## config.mk

```make
export PLATFORM = asap7
export DESIGN_NAME = rr_grant_arbiter
export DESIGN_NICKNAME = d
export VERILOG_FILES = /design/src/rtl/rr_grant_arbiter.sv
export SDC_FILE = /design/constraint.sdc
export NUM_CORES = 1
export LEC_CHECK = 0
export ABC_AREA = 1
export BUFFER_PORTS_ARGS = -buffer_cell BUFx4_ASAP7_75t_R
export CORE_UTILIZATION = 55
export CORNER = BC
export CTS_BUF_LIST = BUFx2_ASAP7_75t_R BUFx4_ASAP7_75t_R BUFx8_ASAP7_75t_R
export CTS_CLUSTER_DIAMETER = 25
export DETAILED_ROUTE_END_ITERATION = 10
export PLACE_DENSITY_LB_ADDON = 0.1
export SLEW_MARGIN = 40
export SYNTH_ARGS = -nofsm -noshare
export SYNTH_HDL_FRONTEND = slang
export SYNTH_SLANG_ARGS = --single-unit
```

## constraint.sdc

```tcl
# times in ps, capacitances in fF
create_clock -name clk -period 190 [get_ports clk]
set_clock_uncertainty 5 [all_clocks]
set_input_delay 9.5 -clock clk [delete_from_list [all_inputs] [get_ports clk]]
set_output_delay 9.5 -clock clk [all_outputs]
set_load 3 [all_outputs]
```

## src/rtl/rr_grant_arbiter.sv

```systemverilog
`default_nettype none
// ============================================================================
// Module      : rr_grant_arbiter
// Description : Round-robin arbiter with a registered one-hot grant that
//               drives the enable bus of a one-hot AND-OR output mux. A grant
//               lasts a whole transfer and ends on the last beat, when the
//               requester drops its request, or when the hold timeout expires.
// Revision    : 1.0 - initial release
// ============================================================================
module rr_grant_arbiter #(
    parameter int NUM     = 4,
    parameter int TIMEOUT = 256,
    parameter int CNT_W   = 9
) (
    input  logic                    clk,
    input  logic                    n_rst,
    input  logic [NUM-1:0]          req_bus,
    input  logic [NUM-1:0]          last_bus,
    input  logic                    out_ready,
    output logic [NUM-1:0]          grant_bus,
    output logic [$clog2(NUM)-1:0]  grant_idx,
    output logic                    busy,
    output logic                    beat,
    output logic                    timeout_err
);

    localparam int IDX_W = $clog2(NUM);

    // Hold-counter value on the last cycle a grant may be held (unused when TIMEOUT==0)
    localparam logic [CNT_W-1:0] C_TO_LAST = CNT_W'((TIMEOUT > 0) ? (TIMEOUT - 1) : 0);

    typedef enum logic [0:0] {
        ST_IDLE  = 1'b0,
        ST_GRANT = 1'b1
    } state_t;

    state_t             r_state,       w_state_nx;
    logic [NUM-1:0]     r_grant_bus,   w_grant_bus_nx;
    logic [IDX_W-1:0]   r_grant_idx,   w_grant_idx_nx;
    logic               r_busy,        w_busy_nx;
    logic               r_timeout_err, w_timeout_err_nx;
    logic [IDX_W-1:0]   r_ptr,         w_ptr_nx;
    logic [CNT_W-1:0]   r_cnt,         w_cnt_nx;

    logic               w_beat;
    logic               w_rel_last;
    logic               w_rel_drop;
    logic               w_rel_tout;
    logic [IDX_W-1:0]   w_ptr_inc;
    logic [NUM-1:0]     w_masked;
    logic [IDX_W:0]     w_pick;

    // First set bit of vec scanning start, start+1, ..., NUM-1, 0, ..., start-1.
    // Returns {found, index}. Scanning high-to-low lets the lowest qualifying
    // bit win by being assigned last.
    function automatic logic [IDX_W:0] rr_pick(input logic [NUM-1:0] vec,
                                               input logic [IDX_W-1:0] start);
        logic             hi_found;
        logic             lo_found;
        logic [IDX_W-1:0] hi_idx;
        logic [IDX_W-1:0] lo_idx;
        hi_found = 1'b0;
        lo_found = 1'b0;
        hi_idx   = '0;
        lo_idx   = '0;
        for (int j = NUM - 1; j >= 0; j--) begin
            if (vec[j]) begin
                lo_found = 1'b1;
                lo_idx   = IDX_W'(j);
                if (j >= int'(start)) begin
                    hi_found = 1'b1;
                    hi_idx   = IDX_W'(j);
                end
            end
        end
        return hi_found ? {1'b1, hi_idx} : {lo_found, lo_idx};
    endfunction

    // Binary index to one-hot vector
    function automatic logic [NUM-1:0] onehot(input logic [IDX_W-1:0] idx);
        logic [NUM-1:0] v;
        for (int j = 0; j < NUM; j++) begin
            v[j] = (IDX_W'(j) == idx);
        end
        return v;
    endfunction

    assign w_beat     = r_busy & req_bus[r_grant_idx] & out_ready;
    assign w_rel_last = w_beat & last_bus[r_grant_idx];
    assign w_rel_drop = ~req_bus[r_grant_idx];
    // A completing last beat on the final allowed cycle takes precedence over the timeout
    assign w_rel_tout = (TIMEOUT != 0) && (r_cnt == C_TO_LAST) && !w_rel_last;
    assign w_ptr_inc  = (r_grant_idx == IDX_W'(NUM - 1)) ? '0 : r_grant_idx + 1'b1;
    // The outgoing owner is excluded so it cannot immediately win again
    assign w_masked   = req_bus & ~onehot(r_grant_idx);

    // Next-state logic: arbitration in IDLE, release/re-arbitration in GRANT
    always_comb begin
        w_state_nx       = r_state;
        w_grant_bus_nx   = r_grant_bus;
        w_grant_idx_nx   = r_grant_idx;
        w_busy_nx        = r_busy;
        w_ptr_nx         = r_ptr;
        w_cnt_nx         = r_cnt;
        w_timeout_err_nx = 1'b0;
        w_pick           = '0;

        case (r_state)
            ST_IDLE: begin
                w_pick = rr_pick(req_bus, r_ptr);
                if (w_pick[IDX_W]) begin
                    w_state_nx     = ST_GRANT;
                    w_grant_idx_nx = w_pick[IDX_W-1:0];
                    w_grant_bus_nx = onehot(w_pick[IDX_W-1:0]);
                    w_busy_nx      = 1'b1;
                    w_cnt_nx       = '0;
                end
            end
            ST_GRANT: begin
                w_cnt_nx = (&r_cnt) ? r_cnt : r_cnt + 1'b1;
                if (w_rel_last || w_rel_drop || w_rel_tout) begin
                    w_ptr_nx         = w_ptr_inc;
                    w_timeout_err_nx = w_rel_tout;
                    w_cnt_nx         = '0;
                    w_pick           = rr_pick(w_masked, w_ptr_inc);
                    if (w_pick[IDX_W]) begin
                        // Hand over at the release edge with no idle bubble
                        w_grant_idx_nx = w_pick[IDX_W-1:0];
                        w_grant_bus_nx = onehot(w_pick[IDX_W-1:0]);
                    end else begin
                        w_state_nx     = ST_IDLE;
                        w_grant_bus_nx = '0;
                        w_busy_nx      = 1'b0;
                    end
                end
            end
            default: begin
                w_state_nx     = ST_IDLE;
                w_grant_bus_nx = '0;
                w_busy_nx      = 1'b0;
            end
        endcase
    end

    // State and output registers with synchronous active-low reset
    always_ff @(posedge clk) begin
        if (!n_rst) begin
            r_state       <= ST_IDLE;
            r_grant_bus   <= '0;
            r_grant_idx   <= '0;
            r_busy        <= 1'b0;
            r_timeout_err <= 1'b0;
            r_ptr         <= '0;
            r_cnt         <= '0;
        end else begin
            r_state       <= w_state_nx;
            r_grant_bus   <= w_grant_bus_nx;
            r_grant_idx   <= w_grant_idx_nx;
            r_busy        <= w_busy_nx;
            r_timeout_err <= w_timeout_err_nx;
            r_ptr         <= w_ptr_nx;
            r_cnt         <= w_cnt_nx;
        end
    end

    assign grant_bus   = r_grant_bus;
    assign grant_idx   = r_grant_idx;
    assign busy        = r_busy;
    assign beat        = w_beat;
    assign timeout_err = r_timeout_err;

endmodule
`default_nettype wire

```

## asap7_excerpts/config.mk

```make
# From asap7/config.mk (excerpt)
# A value set with ?= is a default, which the design's own settings replace.
export DONT_USE_CELLS          = *x1p*_ASAP7* *xp*_ASAP7*
export DONT_USE_CELLS          += SDF* ICG*
export IO_PLACER_H             ?= M4
export IO_PLACER_V             ?= M5
export MIN_ROUTING_LAYER       ?= M2
export MIN_CLK_ROUTING_LAYER   ?= M4
export MAX_ROUTING_LAYER       ?= M7
```

## asap7_excerpts/tech.lef

```lef
# From asap7/lef/asap7_tech_1x_201209.lef (excerpt)
LAYER M1
  TYPE ROUTING ;
  DIRECTION VERTICAL ;
  PITCH 0.036 ;
  WIDTH 0.018 ;
END M1
LAYER M2
  TYPE ROUTING ;
  DIRECTION HORIZONTAL ;
  WIDTH 0.018 ;
  PITCH 0.045 0.036 ;
END M2
LAYER M3
  TYPE ROUTING ;
  DIRECTION VERTICAL ;
  PITCH 0.036 ;
  WIDTH 0.018 ;
END M3
LAYER M4
  TYPE ROUTING ;
  DIRECTION HORIZONTAL ;
  PITCH 0.048 ;
  WIDTH 0.024 ;
END M4
LAYER M5
  TYPE ROUTING ;
  DIRECTION VERTICAL ;
  PITCH 0.048 ;
  WIDTH 0.024 ;
END M5
LAYER M6
  TYPE ROUTING ;
  DIRECTION HORIZONTAL ;
  PITCH 0.064 ;
  WIDTH 0.032 ;
END M6
LAYER M7
  TYPE ROUTING ;
  DIRECTION VERTICAL ;
  PITCH 0.064 ;
  WIDTH 0.032 ;
  TYPE ROUTING ;
  DIRECTION VERTICAL ;
END M7
# From asap7/lef/asap7sc7p5t_28_R_1x_220121a.lef (excerpt)
SITE asap7sc7p5t
  CLASS CORE ;
  SIZE 0.054 BY 0.270 ;
END asap7sc7p5t
```

## asap7_excerpts/setRC.tcl

```tcl
# From asap7/setRC.tcl (excerpt)
# kohm/um and fF/um, for estimates until the routed wires are extracted.
set_layer_rc -layer M2 -resistance 4.62311E-02 -capacitance 1.84542E-01
set_layer_rc -layer M3 -resistance 3.63251E-02 -capacitance 1.53955E-01
set_layer_rc -layer M4 -resistance 2.03083E-02 -capacitance 1.89434E-01
set_layer_rc -layer M5 -resistance 1.93005E-02 -capacitance 1.71593E-01
set_layer_rc -layer M6 -resistance 1.18619E-02 -capacitance 1.76146E-01
set_layer_rc -layer M7 -resistance 1.25311E-02 -capacitance 1.47030E-01
set_wire_rc -signal -resistance 3.23151E-02 -capacitance 1.73323E-01
set_wire_rc -clock -resistance 5.13971E-02 -capacitance 1.44549E-01
```

## asap7_excerpts/cells.lib

```liberty
/* An excerpt, not the whole library; the values are those that the flow read. Cells: for some kinds
   of gate, the type with the most total area after synthesis (run 1). It also covers part of the
   worst setup path after layout (run 1). Delay tables are given for some arcs of that path. The
   other tables are samples, cut to their first index points. Units and nominal conditions, the same
   in each file, are given once. Other cells, attributes and tables are omitted. */
/* asap7/lib/NLDM/asap7sc7p5t_AO_RVT_FF_nldm_211120.lib.gz */
library (asap7sc7p5t_AO_RVT_FF_nldm_211120) {
  delay_model : table_lookup;
  capacitive_load_unit (1,ff);
  leakage_power_unit : "1pW";
  time_unit : "1ps";
  voltage_unit : "1V";
  nom_temperature : 0;
  nom_voltage : 0.77;
  operating_conditions (PVT_0P77V_0C) {
    process : 1;
    temperature : 0;
    voltage : 0.77;
  }
  lu_table_template (delay_template_7x7_x1) {
    variable_1 : input_net_transition;
    variable_2 : total_output_net_capacitance;
  }
  cell (AOI21x1_ASAP7_75t_R) {
    area : 0.11664;
    leakage_power () {
      value : 80.7926;
    }
    pin (Y) {
      direction : output;
      function : "(!A1 * !B) + (!A2 * !B)";
      max_capacitance : 23.04;
      timing () {
        related_pin : "A2";
        timing_sense : negative_unate;
        timing_type : combinational;
        cell_fall (delay_template_7x7_x1) {
          index_1 ("5, 10, 20, 40, 80, 160, 320");
          index_2 ("0.36, 0.72, 1.44, 2.88, 5.76, 11.52, 23.04");
          values ( \
            "5.28739, 6.04325, 7.53782, 10.4532, 16.2292, 27.7124, 50.6482", \
            "6.09042, 6.92913, 8.51255, 11.4528, 17.2284, 28.7081, 51.6415", \
            "7.27869, 8.257, 10.0469, 13.3079, 19.2672, 30.7599, 53.7138", \
            "8.80713, 10.0276, 12.2812, 16.0728, 22.8223, 34.6304, 57.8211", \
            "10.6259, 12.1806, 15.0858, 19.9442, 28.0086, 41.7777, 65.9898", \
            "12.4408, 14.5163, 18.3379, 24.6605, 35.0639, 52.0002, 79.5006", \
            "13.6855, 16.3585, 21.3921, 29.8121, 43.5337, 65.3478, 99.3846" \
          );
        }
      }
    }
    pin (A1) {
      direction : input;
      capacitance : 1.23979;
      rise_capacitance : 1.22328;
      fall_capacitance : 1.23979;
    }
    pin (A2) {
      direction : input;
      capacitance : 1.08977;
      rise_capacitance : 1.08884;
      fall_capacitance : 1.08977;
    }
    pin (B) {
      direction : input;
      capacitance : 1.24162;
      rise_capacitance : 1.24162;
      fall_capacitance : 1.23913;
    }
  }
}
/* asap7/lib/NLDM/asap7sc7p5t_OA_RVT_FF_nldm_211120.lib.gz */
library (asap7sc7p5t_OA_RVT_FF_nldm_211120) {
  cell (OAI21x1_ASAP7_75t_R) {
    area : 0.11664;
    leakage_power () {
      value : 91.5746;
    }
    pin (Y) {
      direction : output;
      function : "(!A1 * !A2) + (!B)";
      max_capacitance : 46.08;
    }
    pin (A1) {
      direction : input;
      capacitance : 1.23921;
      rise_capacitance : 1.23921;
      fall_capacitance : 1.22492;
    }
    pin (A2) {
      direction : input;
      capacitance : 1.07892;
      rise_capacitance : 1.07761;
      fall_capacitance : 1.07892;
    }
    pin (B) {
      direction : input;
      capacitance : 1.37889;
      rise_capacitance : 1.37827;
      fall_capacitance : 1.37889;
    }
  }
}
/* asap7/lib/NLDM/asap7sc7p5t_SIMPLE_RVT_FF_nldm_211120.lib.gz */
library (asap7sc7p5t_SIMPLE_RVT_FF_nldm_250407) {
  power_lut_template (power_template_7x7) {
    variable_1 : input_transition_time;
    variable_2 : total_output_net_capacitance;
  }
  cell (NAND2x1_ASAP7_75t_R) {
    area : 0.08748;
    cell_leakage_power : 73.0228;
    leakage_power () {
      value : 73.0228;
    }
    pin (Y) {
      direction : output;
      function : "(!A) + (!B)";
      max_capacitance : 46.08;
      internal_power () {
        related_pin : "B";
        rise_power (power_template_7x7) {
          index_1 ("5, 10, 20");
          index_2 ("0.72, 1.44, 2.88");
          values ( \
            "0.258992, 0.283162, 0.305277", \
            "0.236216, 0.257186, 0.281577", \
            "0.228164, 0.240709, 0.257539" \
          );
        }
      }
    }
    pin (A) {
      direction : input;
      capacitance : 1.07898;
      rise_capacitance : 1.07898;
      fall_capacitance : 1.04531;
    }
    pin (B) {
      direction : input;
      capacitance : 1.08055;
      rise_capacitance : 1.07894;
      fall_capacitance : 1.08055;
    }
  }
}
/* asap7/lib/NLDM/asap7sc7p5t_SEQ_RVT_FF_nldm_220123.lib */
library (asap7sc7p5t_SEQ_RVT_FF_nldm_220123) {
  lu_table_template (delay_template_7x7) {
    variable_1 : input_net_transition;
    variable_2 : total_output_net_capacitance;
  }
  power_lut_template (passive_power_template_7x1) {
    variable_1 : input_transition_time;
  }
  cell (DFFHQNx1_ASAP7_75t_R) {
    area : 0.2916;
    leakage_power () {
      value : 150.698;
    }
    pin (QN) {
      direction : output;
      function : "IQN";
      max_capacitance : 46.08;
    }
    pin (CLK) {
      direction : input;
      capacitance : 0.52201;
      rise_capacitance : 0.517449;
      fall_capacitance : 0.52201;
      internal_power () {
        when : "(!D * !QN)";
        fall_power (passive_power_template_7x1) {
          index_1 ("5, 10, 20");
          values ( \
            "0.729938, 0.724046, 0.718802" \
          );
        }
      }
    }
    pin (D) {
      direction : input;
      capacitance : 0.62135;
      rise_capacitance : 0.62135;
      fall_capacitance : 0.619256;
    }
    ff (IQN,IQNN) {
      clocked_on : "CLK";
      next_state : "!D";
    }
  }
  cell (DFFHQNx2_ASAP7_75t_R) {
    area : 0.30618;
    pin (QN) {
      direction : output;
      function : "IQN";
      max_capacitance : 92.16;
      timing () {
        related_pin : "CLK";
        timing_sense : non_unate;
        timing_type : rising_edge;
        cell_rise (delay_template_7x7) {
          index_1 ("5, 10, 20, 40, 80, 160, 320");
          index_2 ("1.44, 2.88, 5.76, 11.52, 23.04, 46.08, 92.16");
          values ( \
            "39.372, 43.2268, 49.3688, 59.2733, 76.0052, 106.951, 167.63", \
            "40.9389, 44.7913, 50.9558, 60.8703, 77.5924, 108.555, 169.221", \
            "43.5267, 47.3786, 53.5183, 63.422, 80.1542, 111.113, 171.782", \
            "47.2823, 51.1412, 57.2802, 67.1841, 83.9162, 114.87, 175.538", \
            "52.1248, 55.9769, 62.1195, 72.0223, 88.7403, 119.711, 180.383", \
            "58.4588, 62.3299, 68.4572, 78.3637, 95.096, 126.066, 186.81", \
            "66.1063, 69.956, 76.0898, 85.9963, 102.737, 133.757, 194.393" \
          );
        }
      }
    }
    pin (CLK) {
      direction : input;
      capacitance : 0.521959;
      rise_capacitance : 0.517415;
      fall_capacitance : 0.521959;
    }
    pin (D) {
      direction : input;
      capacitance : 0.621553;
      rise_capacitance : 0.621553;
      fall_capacitance : 0.619432;
    }
    ff (IQN,IQNN) {
      clocked_on : "CLK";
      next_state : "!D";
    }
  }
}
```

### Cells and area after synthesis (run 1), for the excerpt's cell types

Instances and area
* DFFHQNx1: count 20, area of all instances 5.832 um^2
* NAND2x1: count 40, area of all instances 3.499 um^2
* AOI21x1: count 24, area of all instances 2.799 um^2
* OAI21x1: count 22, area of all instances 2.566 um^2
* types not in the excerpt (22): count 104, area of all instances 9.492 um^2
* total: count 210, area of all instances 24.188 um^2

### Slew, load and delay along the final worst setup path (run 1)

Extracted parasitics: loads include the wires, and delays are computed at the effective capacitance, not at the whole load.

* path type: register to register
* clock arrival at the launching flip-flop: 35.7 ps

Arc by arc
* DFFHQNx2: arc CLK -> QN, edge in and out rise -> rise, input wire delay 0.0 ps, input transition 29.1 ps, load 2.83 fF, cell delay 48.9 ps, arrival at the output 84.5 ps
* BUFx6f: arc A -> Y, edge in and out rise -> rise, input wire delay 0.2 ps, input transition 20.0 ps, load 9.68 fF, cell delay 18.7 ps, arrival at the output 103.4 ps
* AND2x4: arc A -> Y, edge in and out rise -> rise, input wire delay 0.5 ps, input transition 13.9 ps, load 1.53 fF, cell delay 14.6 ps, arrival at the output 118.5 ps
* OAI21x1: arc A1 -> Y, edge in and out rise -> fall, input wire delay 0.2 ps, input transition 6.3 ps, load 1.31 fF, cell delay 7.2 ps, arrival at the output 125.9 ps
* NAND2x1: arc A -> Y, edge in and out fall -> rise, input wire delay 0.1 ps, input transition 12.8 ps, load 2.36 fF, cell delay 14.7 ps, arrival at the output 140.8 ps
* AOI21x1: arc A2 -> Y, edge in and out rise -> fall, input wire delay 0.3 ps, input transition 20.0 ps, load 4.89 fF, cell delay 17.3 ps, arrival at the output 158.4 ps
* NAND2x2: arc A -> Y, edge in and out fall -> rise, input wire delay 0.4 ps, input transition 27.7 ps, load 2.23 fF, cell delay 15.2 ps, arrival at the output 174.1 ps
* BUFx3: arc A -> Y, edge in and out rise -> rise, input wire delay 0.2 ps, input transition 16.3 ps, load 4.04 fF, cell delay 17.5 ps, arrival at the output 191.8 ps
* NAND2x2: arc B -> Y, edge in and out rise -> fall, input wire delay 0.3 ps, input transition 11.7 ps, load 2.94 fF, cell delay 8.5 ps, arrival at the output 200.6 ps
* AO21x1: arc B -> Y, edge in and out fall -> fall, input wire delay 0.4 ps, input transition 11.0 ps, load 1.46 fF, cell delay 18.5 ps, arrival at the output 219.5 ps
* AOI21x1: arc A1 -> Y, edge in and out fall -> rise, input wire delay 0.2 ps, input transition 10.9 ps, load 0.75 fF, cell delay 8.2 ps, arrival at the output 227.9 ps

* data arrival time: 228.0 ps
* data required time: 211.2 ps
* path slack: -16.8 ps

==> results.yml, run 1 <==
setup_path:
  arrival_ps: 228
  path_delay_family: "simple AND/OR/NAND/NOR gates"
  cp_cell_sequence: "BUFx6f > AND2x4 > OAI21x1 > NAND2x1 > AOI21x1 > NAND2x2 > BUFx3 > NAND2x2 > AO21x1 > AOI21x1"
  cp-start-kind: "register"
  critPathKind: "register to register"
  cpPeakStageDelay_ps: 49
  rr_worst_depth: 10
  cp-end-kind: "register"
  crit_fanout: 8
  cp_slowest_cell: "DFFHQNx2"
  worstPathBufferInverterCount: 2
  cp_num_cells: 10
  cp.required_ps: 211
detailed_routing:
  wl_m2_um: 164
  first_iter_violations: 6
  dr.pass1.iters: 2
  drc_errors: 0
  num_vias: 1780
  top_layer_used: "M5"
  postRouteWirelength_um: 450
  m3_length_um: 252
  wl_per_cell_um: 1.45
  m4WireLength_um: 23
  ant_nets: 0
  routed_via_density: 5.74
power:
  powerDensity_nw_per_um2: 22000
  peakVddDrop_mv: 3.78
  total_power_uw: 684
  leakage_nw: 20.3
sta:
  fin_crit_sh: 1.09
  holdWs_ps: -0.518
  fmax_ghz: 4.84
  worstMarginPinSlew_ps: 70.6
  fin_crit_ps: 207
  hold_viol: 1
  setup_ws_ps: -16.8
  rsz0062_at_grt: "yes"
  slew_headroom: 0.779
  slew_viol_final: 0
  setup-violations-final: 20
clocking:
  root_buffer: "BUFx2"
  cts.sinks: 20
  clk_path_buf_depth: 2
  clock_latency_ps: 36
  numCtsBuffers: 3
  htree_num_levels: 1
  clk_pin_slew_worst_paths_ps: 29
  cts_tree: "built"
synth:
  synth_area_sq_um: 24.2
  ys_seq_area_frac: 0.241
  synth.area.top_cells: "DFFHQNx1, NAND2x1, AOI21x1"
  synth_nets: 221
  synthCells: 210
  synth-main-ff-cell: "DFFHQNx1"
  synthArstFlopShare: 0
  synth_common_cells: "NAND2x1, INVx1, AOI21x1"
  synth_top_cell_by_area: "DFFHQNx1"
  synth-seq-cells: 20
  synth_area_per_cell_sq_um: 0.115
  yosysUniqueCellTypes: 26
  synth_warnings: 1
  synth_top_area_frac: 0.241
  synth_most_common_cell: "NAND2x1"
global_route:
  grt_pass1_wl_um: 775
  groute.usage.overall: 0.0796
  grt_pass1_vias: 1839
  grt_max_degree: 13
  gr-total-overflow: 0
placement:
  port_buffers: 19
  placed_cell_area_sq_um: 29.6
  placed_cells: 299
  place_hpwl_um: 370
  globalplace.congestion: 0.517
floorplanning:
  num_rows: 24
  die_h_um: 8.63
  ioPinCount: 20
  start_util: 0.567
  core-area_sq_um: 42.7
  dieArea_sq_um: 74.5
  die_width_um: 8.63
outcome:
  status: "finished with violations"
  violations: "hold timing, setup timing"
cells_and_area:
  drive_gt1_frac: 0.382
  fin_area_sq_um: 31.1
  fin_util: 0.729
  area_delta_synth_final_pct: 28.7
  n_antenna_cell: 0
  fin_cells: 310
  nNetsFinal: 274
min_path:
  hold_path_class: "input port to register"
  whs_path_depth: 4
flow_run:
  max_cap_viol_count: 0
## cell usage in the layout (no fill, tap or decap), types with 2 or more instances in the layout
cell type  netlist  layout
OR2x2            2       2
NAND3x1          6       6
AOI21x1         24      24
INVx3            2       3
AND2x4           1       3
NOR2x1          11      10
NAND2x1         40      36
DFFHQNx1        20      19
BUFx3            0      28
XOR2x2           6       6
BUFx4            0      18
NAND2x2          2       6
NOR2x2           5       6
AND2x2           8       6
BUFx6f           1       8
INVx1           33      32
BUFx2            6       5
AND3x1           5       5
OAI21x1         22      22
AO21x1           5       5
OA21x2           4       4
## power by group
part / internal, mW / switching (mW)
clock: 0.0246 / 0.0560
sequential: 0.185 / 0.0114
combinational: 0.182 / 0.225
total: 0.392 / 0.292
## final cells by class
cell class / count / area (sq um)
flip-flops and latches: 20 / 5.85
clock inverters: 1 / 0.0729
repair buffers: 56 / 5.60
multi-input cells: 145 / 16.2
inverters: 37 / 1.81
fillers: 229 / 11.6
clock buffers: 3 / 0.219
well taps: 48 / 1.40
## state kept, by name, summed over array words and instances (netlist names)
register	flops
busy	1
grant_bus	4
grant_idx	2
r_cnt	9
r_ptr	2
r_state	1
timeout_err	1
## per-layer routing
layer	up-vias	track usage
M5	0	0.0234
M2	944	0.154
M6	0	0
M7	-	0
M4	15	0.0169
M1	759	-
M3	62	0.185
## repair_timing
action                                  4_1_cts  5_1_grt
pin swaps                                     9       16
gates resized for setup                       8        6
setup buffers                                 4        1
endpoints found under the setup margin       20       21
hold buffers                                  2        0
endpoints found under the hold margin         6        0
## tightest hold or removal path, stage by stage
cell     delay (ps)
BUFx2            10
BUFx4            22
OAI21x1           7
NOR2x2            6
## stage by stage
stage	setup TNS (ps)	setup slack, ps
5_1_grt	-401	-23.9
3_3_place_gp	-271	-15.9
4_1_cts	-244	-15.0
3_5_place_dp	-324	-19.6
6_report	-271	-16.8
2_1_floorplan	-255	-24.2
## logic make-up (layout without fill, tap and decap cells)
family / Yosys count / in the layout / share of synthesized area
xor+xnor: 6 / 6 / 0.0398
flops: 20 / 20 / 0.241
simple gates: 83 / 83 / 0.350
compound gates: 56 / 56 / 0.263
buf+inv: 45 / 97 / 0.107
## worst paths after layout
path,start,end,slack (ps)
setup / recovery,grant_idx[0]$_SDFFE_PN0P_,r_ptr[1]$_SDFFE_PN0P_,-17
hold reg to reg,grant_bus[3]$_SDFFE_PN0P_,grant_bus[3]$_SDFFE_PN0P_,42
hold / removal,n_rst,grant_bus[2]$_SDFFE_PN0P_,-0.5
setup reg to reg,grant_idx[0]$_SDFFE_PN0P_,r_ptr[1]$_SDFFE_PN0P_,-17
No activity file was read; power rests on OpenSTA's default activity.
==> inputs of run 2 (changes only) <==
- CELL_PAD_IN_SITES_DETAIL_PLACEMENT: not set -> 1
- CELL_PAD_IN_SITES_GLOBAL_PLACEMENT: not set -> 2
- CORE_UTILIZATION: 55 -> 35
- CTS_CLUSTER_DIAMETER: 25 -> 50
==> results.yml, run 2 (synthesized netlist as in run 1, its figures left out) <==
min_path:
  hold_path_class: "input port to register"
floorplanning:
  ioPinCount: 20
  die_width_um: 10.3
  start_util: 0.361
  core-area_sq_um: 66.9
  num_rows: 30
  dieArea_sq_um: 106
  die_h_um: 10.3
setup_path:
  cp.required_ps: 209
  crit_fanout: 9
  worstPathBufferInverterCount: 3
  arrival_ps: 225
  cp-start-kind: "register"
  critPathKind: "register to register"
  cp_cell_sequence: "BUFx3 > AND2x2 > OAI21x1 > NAND2x1 > AOI21x1 > NAND2x2 > OAI21x1 > BUFx6f > INVx3 > NAND2x1 > AOI21x1"
  cpPeakStageDelay_ps: 47
  path_delay_family: "simple AND/OR/NAND/NOR gates"
  cp_slowest_cell: "DFFHQNx2"
  cp-end-kind: "register"
detailed_routing:
  dr.pass1.iters: 2
  ant_nets: 0
  drc_errors: 0
  num_vias: 1764
  postRouteWirelength_um: 476
  first_iter_violations: 6
  routed_via_density: 5.50
  wl_per_cell_um: 1.48
clocking:
  numCtsBuffers: 3
  cts.sinks: 20
  clk_path_buf_depth: 2
  clock_latency_ps: 36
  cts_tree: "built"
  htree_num_levels: 1
  clk_pin_slew_worst_paths_ps: 28
  root_buffer: "BUFx2"
sta:
  fin_crit_ps: 206
  final.setup.tns_ps: -248
  slew_viol_final: 0
  worstMarginPinSlew_ps: 44.4
  fin_crit_sh: 1.09
  rsz0062_at_grt: "yes"
  fmax_ghz: 4.85
  slew_headroom: 0.861
  setup_ws_ps: -16.3
  hold_viol: 0
  holdWs_ps: 1.01
  setup-violations-final: 19
flow_run:
  max_cap_viol_count: 0
cells_and_area:
  fin_area_sq_um: 30.9
  final_common_cell: "NAND2x1"
  nNetsFinal: 273
  area_delta_synth_final_pct: 27.9
  final_cell_mix: "NAND2x1, INVx1, BUFx3"
  n_antenna_cell: 0
  top_register: "r_cnt"
  fin_cells: 321
  drive_gt1_frac: 0.372
  largest_reg_flops: 9
  fin_util: 0.462
power:
  p_sw_uw: 283
  leakage_nw: 19.5
  combPwrFrac: 0.585
  powerDensity_nw_per_um2: 21500
  peakVddDrop_mv: 4.99
  p_sw_frac: 0.425
  total_power_uw: 666
  intPower_uw: 383
  power_frac_seq: 0.295
  clockPowerShare: 0.120
placement:
  port_buffers: 19
  globalplace.congestion: 0.514
  placed_cell_area_sq_um: 30.0
  post-place-ws_ps: -19.7
  placed_cells: 312
  place_hpwl_um: 408
global_route:
  busiest_layer: "M2"
  grt_max_degree: 12
  grt_use_m4: 0.0183
  groute.usage.overall: 0.0578
  m2_usage: 0.125
  grt_pass1_wl_um: 817
  m3_usage: 0.124
  gr-total-overflow: 0
  grt_pass1_vias: 1845
outcome:
  status: "finished with violations"
  violations: "setup timing"
## run 2: power by group through the flow
stage	registers, mW	clock network (mW)	logic [mW]
after global placement	0.203	0	0.376
after CTS	0.197	0.0816	0.391
final	0.197	0.0802	0.390
after global routing	0.198	0.0849	0.406
after detailed placement	0.203	0	0.380
after floorplan	0.205	0	0.278
## run 2: timing repair
action,CTS,global route
setup buffers,2,1
pin swaps,0,5
gates resized for setup,5,1
endpoints found under the setup margin,20,20
hold endpoints to repair,6,0
hold buffers,2,0
gates cloned,0,0
## run 2: final timing paths
check / startpoint / to / slack [ps] / cells past startpoint
min: n_rst / grant_idx[0]$_SDFFE_PN0P_ / 1 / 4
min reg2reg: busy$_SDFFE_PN0P_ / busy$_SDFFE_PN0P_ / 42 / 3
max reg2reg: grant_idx[0]$_SDFFE_PN0P_ / grant_bus[1]$_SDFFE_PN0P_ / -16 / 11
max: grant_idx[0]$_SDFFE_PN0P_ / grant_bus[1]$_SDFFE_PN0P_ / -16 / 11
## run 2: routing by layer
layer	part of all wire	routed length, um
M5	0.017	8
M7	0	0
M4	0.050	24
M2	0.43	204
M3	0.50	239
M6	0	0
## run 2: worst register-to-register path, stage delays in order, from the launching register on
cell	delay, ps
DFFHQNx2	47
BUFx3	19
AND2x2	16
OAI21x1	7
NAND2x1	14
AOI21x1	17
NAND2x2	15
OAI21x1	10
BUFx6f	17
INVx3	11
NAND2x1	8
AOI21x1	9
## run 2: area by class of cell
class / count / area [sq um]
Fill cell: 476 / 36.0
Sequential cell: 20 / 5.85
Multi-Input combinational cell: 145 / 16.0
Tap cell: 60 / 1.75
Inverter: 37 / 1.79
Clock buffer: 4 / 0.292
Timing Repair Buffer: 55 / 5.25
==> inputs of run 3 (changes only) <==
- CORE_UTILIZATION: 35 -> 34
- CTS_BUF_LIST: BUFx2_ASAP7_75t_R BUFx4_ASAP7_75t_R BUFx8_ASAP7_75t_R -> not set
==> results.yml, run 3 (synthesized netlist as in run 1, its figures left out) <==
cells_and_area:
  fin_cells: 322
  drive_gt1_frac: 0.370
  nNetsFinal: 274
  top_register: "r_cnt"
  area_delta_synth_final_pct: 29.0
  n_antenna_cell: 0
  final_common_cell: "NAND2x1"
  largest_reg_flops: 9
  final_cell_mix: "NAND2x1, INVx1, BUFx3"
clocking:
  clk_path_buf_depth: 2
  clk_pin_slew_worst_paths_ps: 28
  cts.sinks: 20
  numCtsBuffers: 3
  cts_tree: "built"
  htree_num_levels: 1
  clock_latency_ps: 36
  root_buffer: "BUFx2"
setup_path:
  cp-end-kind: "register"
  cp-start-kind: "register"
  arrival_ps: 233
  critPathKind: "register to register"
  cp.required_ps: 215
  crit_fanout: 8
placement:
  post-place-ws_ps: -22.2
  port_buffers: 19
  place_hpwl_um: 427
  globalplace.congestion: 0.512
  placed_cells: 310
global_route:
  grt_max_degree: 12
  gr-total-overflow: 0
  groute.usage.overall: 0.0586
  grt_pass1_vias: 1845
  grt_pass1_wl_um: 833
sta:
  slew_viol_final: 0
  fin_crit_ps: 208
  rsz0062_at_grt: "yes"
  slew_headroom: 0.776
  fmax_ghz: 4.81
  fin_crit_sh: 1.10
  final.setup.tns_ps: -310
  setup-violations-final: 20
  worstMarginPinSlew_ps: 71.7
  hold_viol: 0
  setup_ws_ps: -18.1
power:
  peakVddDrop_mv: 4.44
  leakage_nw: 19.9
  total_power_uw: 689
  combPwrFrac: 0.584
  p_sw_uw: 289
  clockPowerShare: 0.126
  intPower_uw: 400
  power_frac_seq: 0.290
  p_sw_frac: 0.419
  powerDensity_nw_per_um2: 22100
outcome:
  status: "finished with violations"
  violations: "setup timing"
detailed_routing:
  drc_errors: 0
  routed_via_density: 5.49
  num_vias: 1768
  first_iter_violations: 33
  ant_nets: 0
  wl_per_cell_um: 1.55
  postRouteWirelength_um: 499
  dr.pass1.iters: 3
floorplanning:
  core-area_sq_um: 67.8
  die_h_um: 10.4
  start_util: 0.357
  ioPinCount: 20
  num_rows: 30
  dieArea_sq_um: 109
  die_width_um: 10.4
flow_run:
  max_cap_viol_count: 0
min_path:
  hold_path_class: "input port to register"
## run 3: cell types whose count changed in the layout (fill, tap and decap cells not counted)
cell	change
NAND2x1	+2
BUFx6f	+4
INVx4	+2
INVx3	-1
BUFx2	-2
DFFHQNx1	-1
NAND2x2	-2
DFFHQNx2	+1
BUFx3	-2
## run 3: per-stage QoR
step,utilization,area [sq um],hold WS [ps]
after detailed placement,0.441,29.9,29.7
final,0.460,31.2,5.57
after floorplan,-,24.3,24.9
after global routing,0.460,31.2,4.94
after global placement,0.441,29.9,29.5
after CTS,0.454,30.8,5.05
## run 3: metal layers
layer,wire length [um],GRT usage,vias to the layer above
M1,-,-,759
M2,206,0.117,970
M3,268,0.136,27
M4,15,0.0122,12
M5,9,0.0146,0
M6,0,0,0
M7,0,0,-
## run 3: area by class of cell
type / instances / area (sq um)
clock buffer: 4 / 0.335
fill: 472 / 36.6
inverter: 37 / 1.81
multi-input combinational: 145 / 15.9
sequential: 20 / 5.86
tap: 60 / 1.75
timing repair buffer: 55 / 5.47
timing repair inverter: 1 / 0.0875
## run 3: worst paths after layout
path	slack [ps]	endpoint	cells after the start	startpoint
worst max-delay path	-18	grant_idx[0]$_SDFFE_PN0P_	11	grant_idx[0]$_SDFFE_PN0P_
worst min-delay path	6	r_cnt[5]$_SDFFE_PN0P_	3	n_rst
worst max register to register	-18	grant_idx[0]$_SDFFE_PN0P_	11	grant_idx[0]$_SDFFE_PN0P_
worst min register to register	43	grant_bus[2]$_SDFFE_PN0P_	2	grant_bus[2]$_SDFFE_PN0P_
## run 3: power groups by stage
stage          clock (mW)  combinational (mW)  sequential [mW]
2_1_floorplan           0               0.278            0.205
3_3_place_gp            0               0.372            0.205
3_5_place_dp            0               0.376            0.206
4_1_cts            0.0884               0.392            0.200
5_1_grt            0.0930               0.421            0.201
6_report           0.0868               0.402            0.200
## run 3: critical path: stages, from the launching register on
cell      delay (ps)
DFFHQNx2          47
BUFx6f            19
INVx6             10
OAI21x1           16
BUFx3             19
NAND2x1            8
AOI21x1           13
AOI21x1           16
BUFx3             18
OAI21x1           10
OAI21x1           11
NOR2x2             8
## run 3: timing repair
item,in CTS,in global routing
gates cloned,0,1
gates resized for setup,5,6
hold buffers,1,0
endpoints found under the hold margin,6,0
setup endpoints to repair,20,20
setup buffers,4,2
pin swaps,11,2
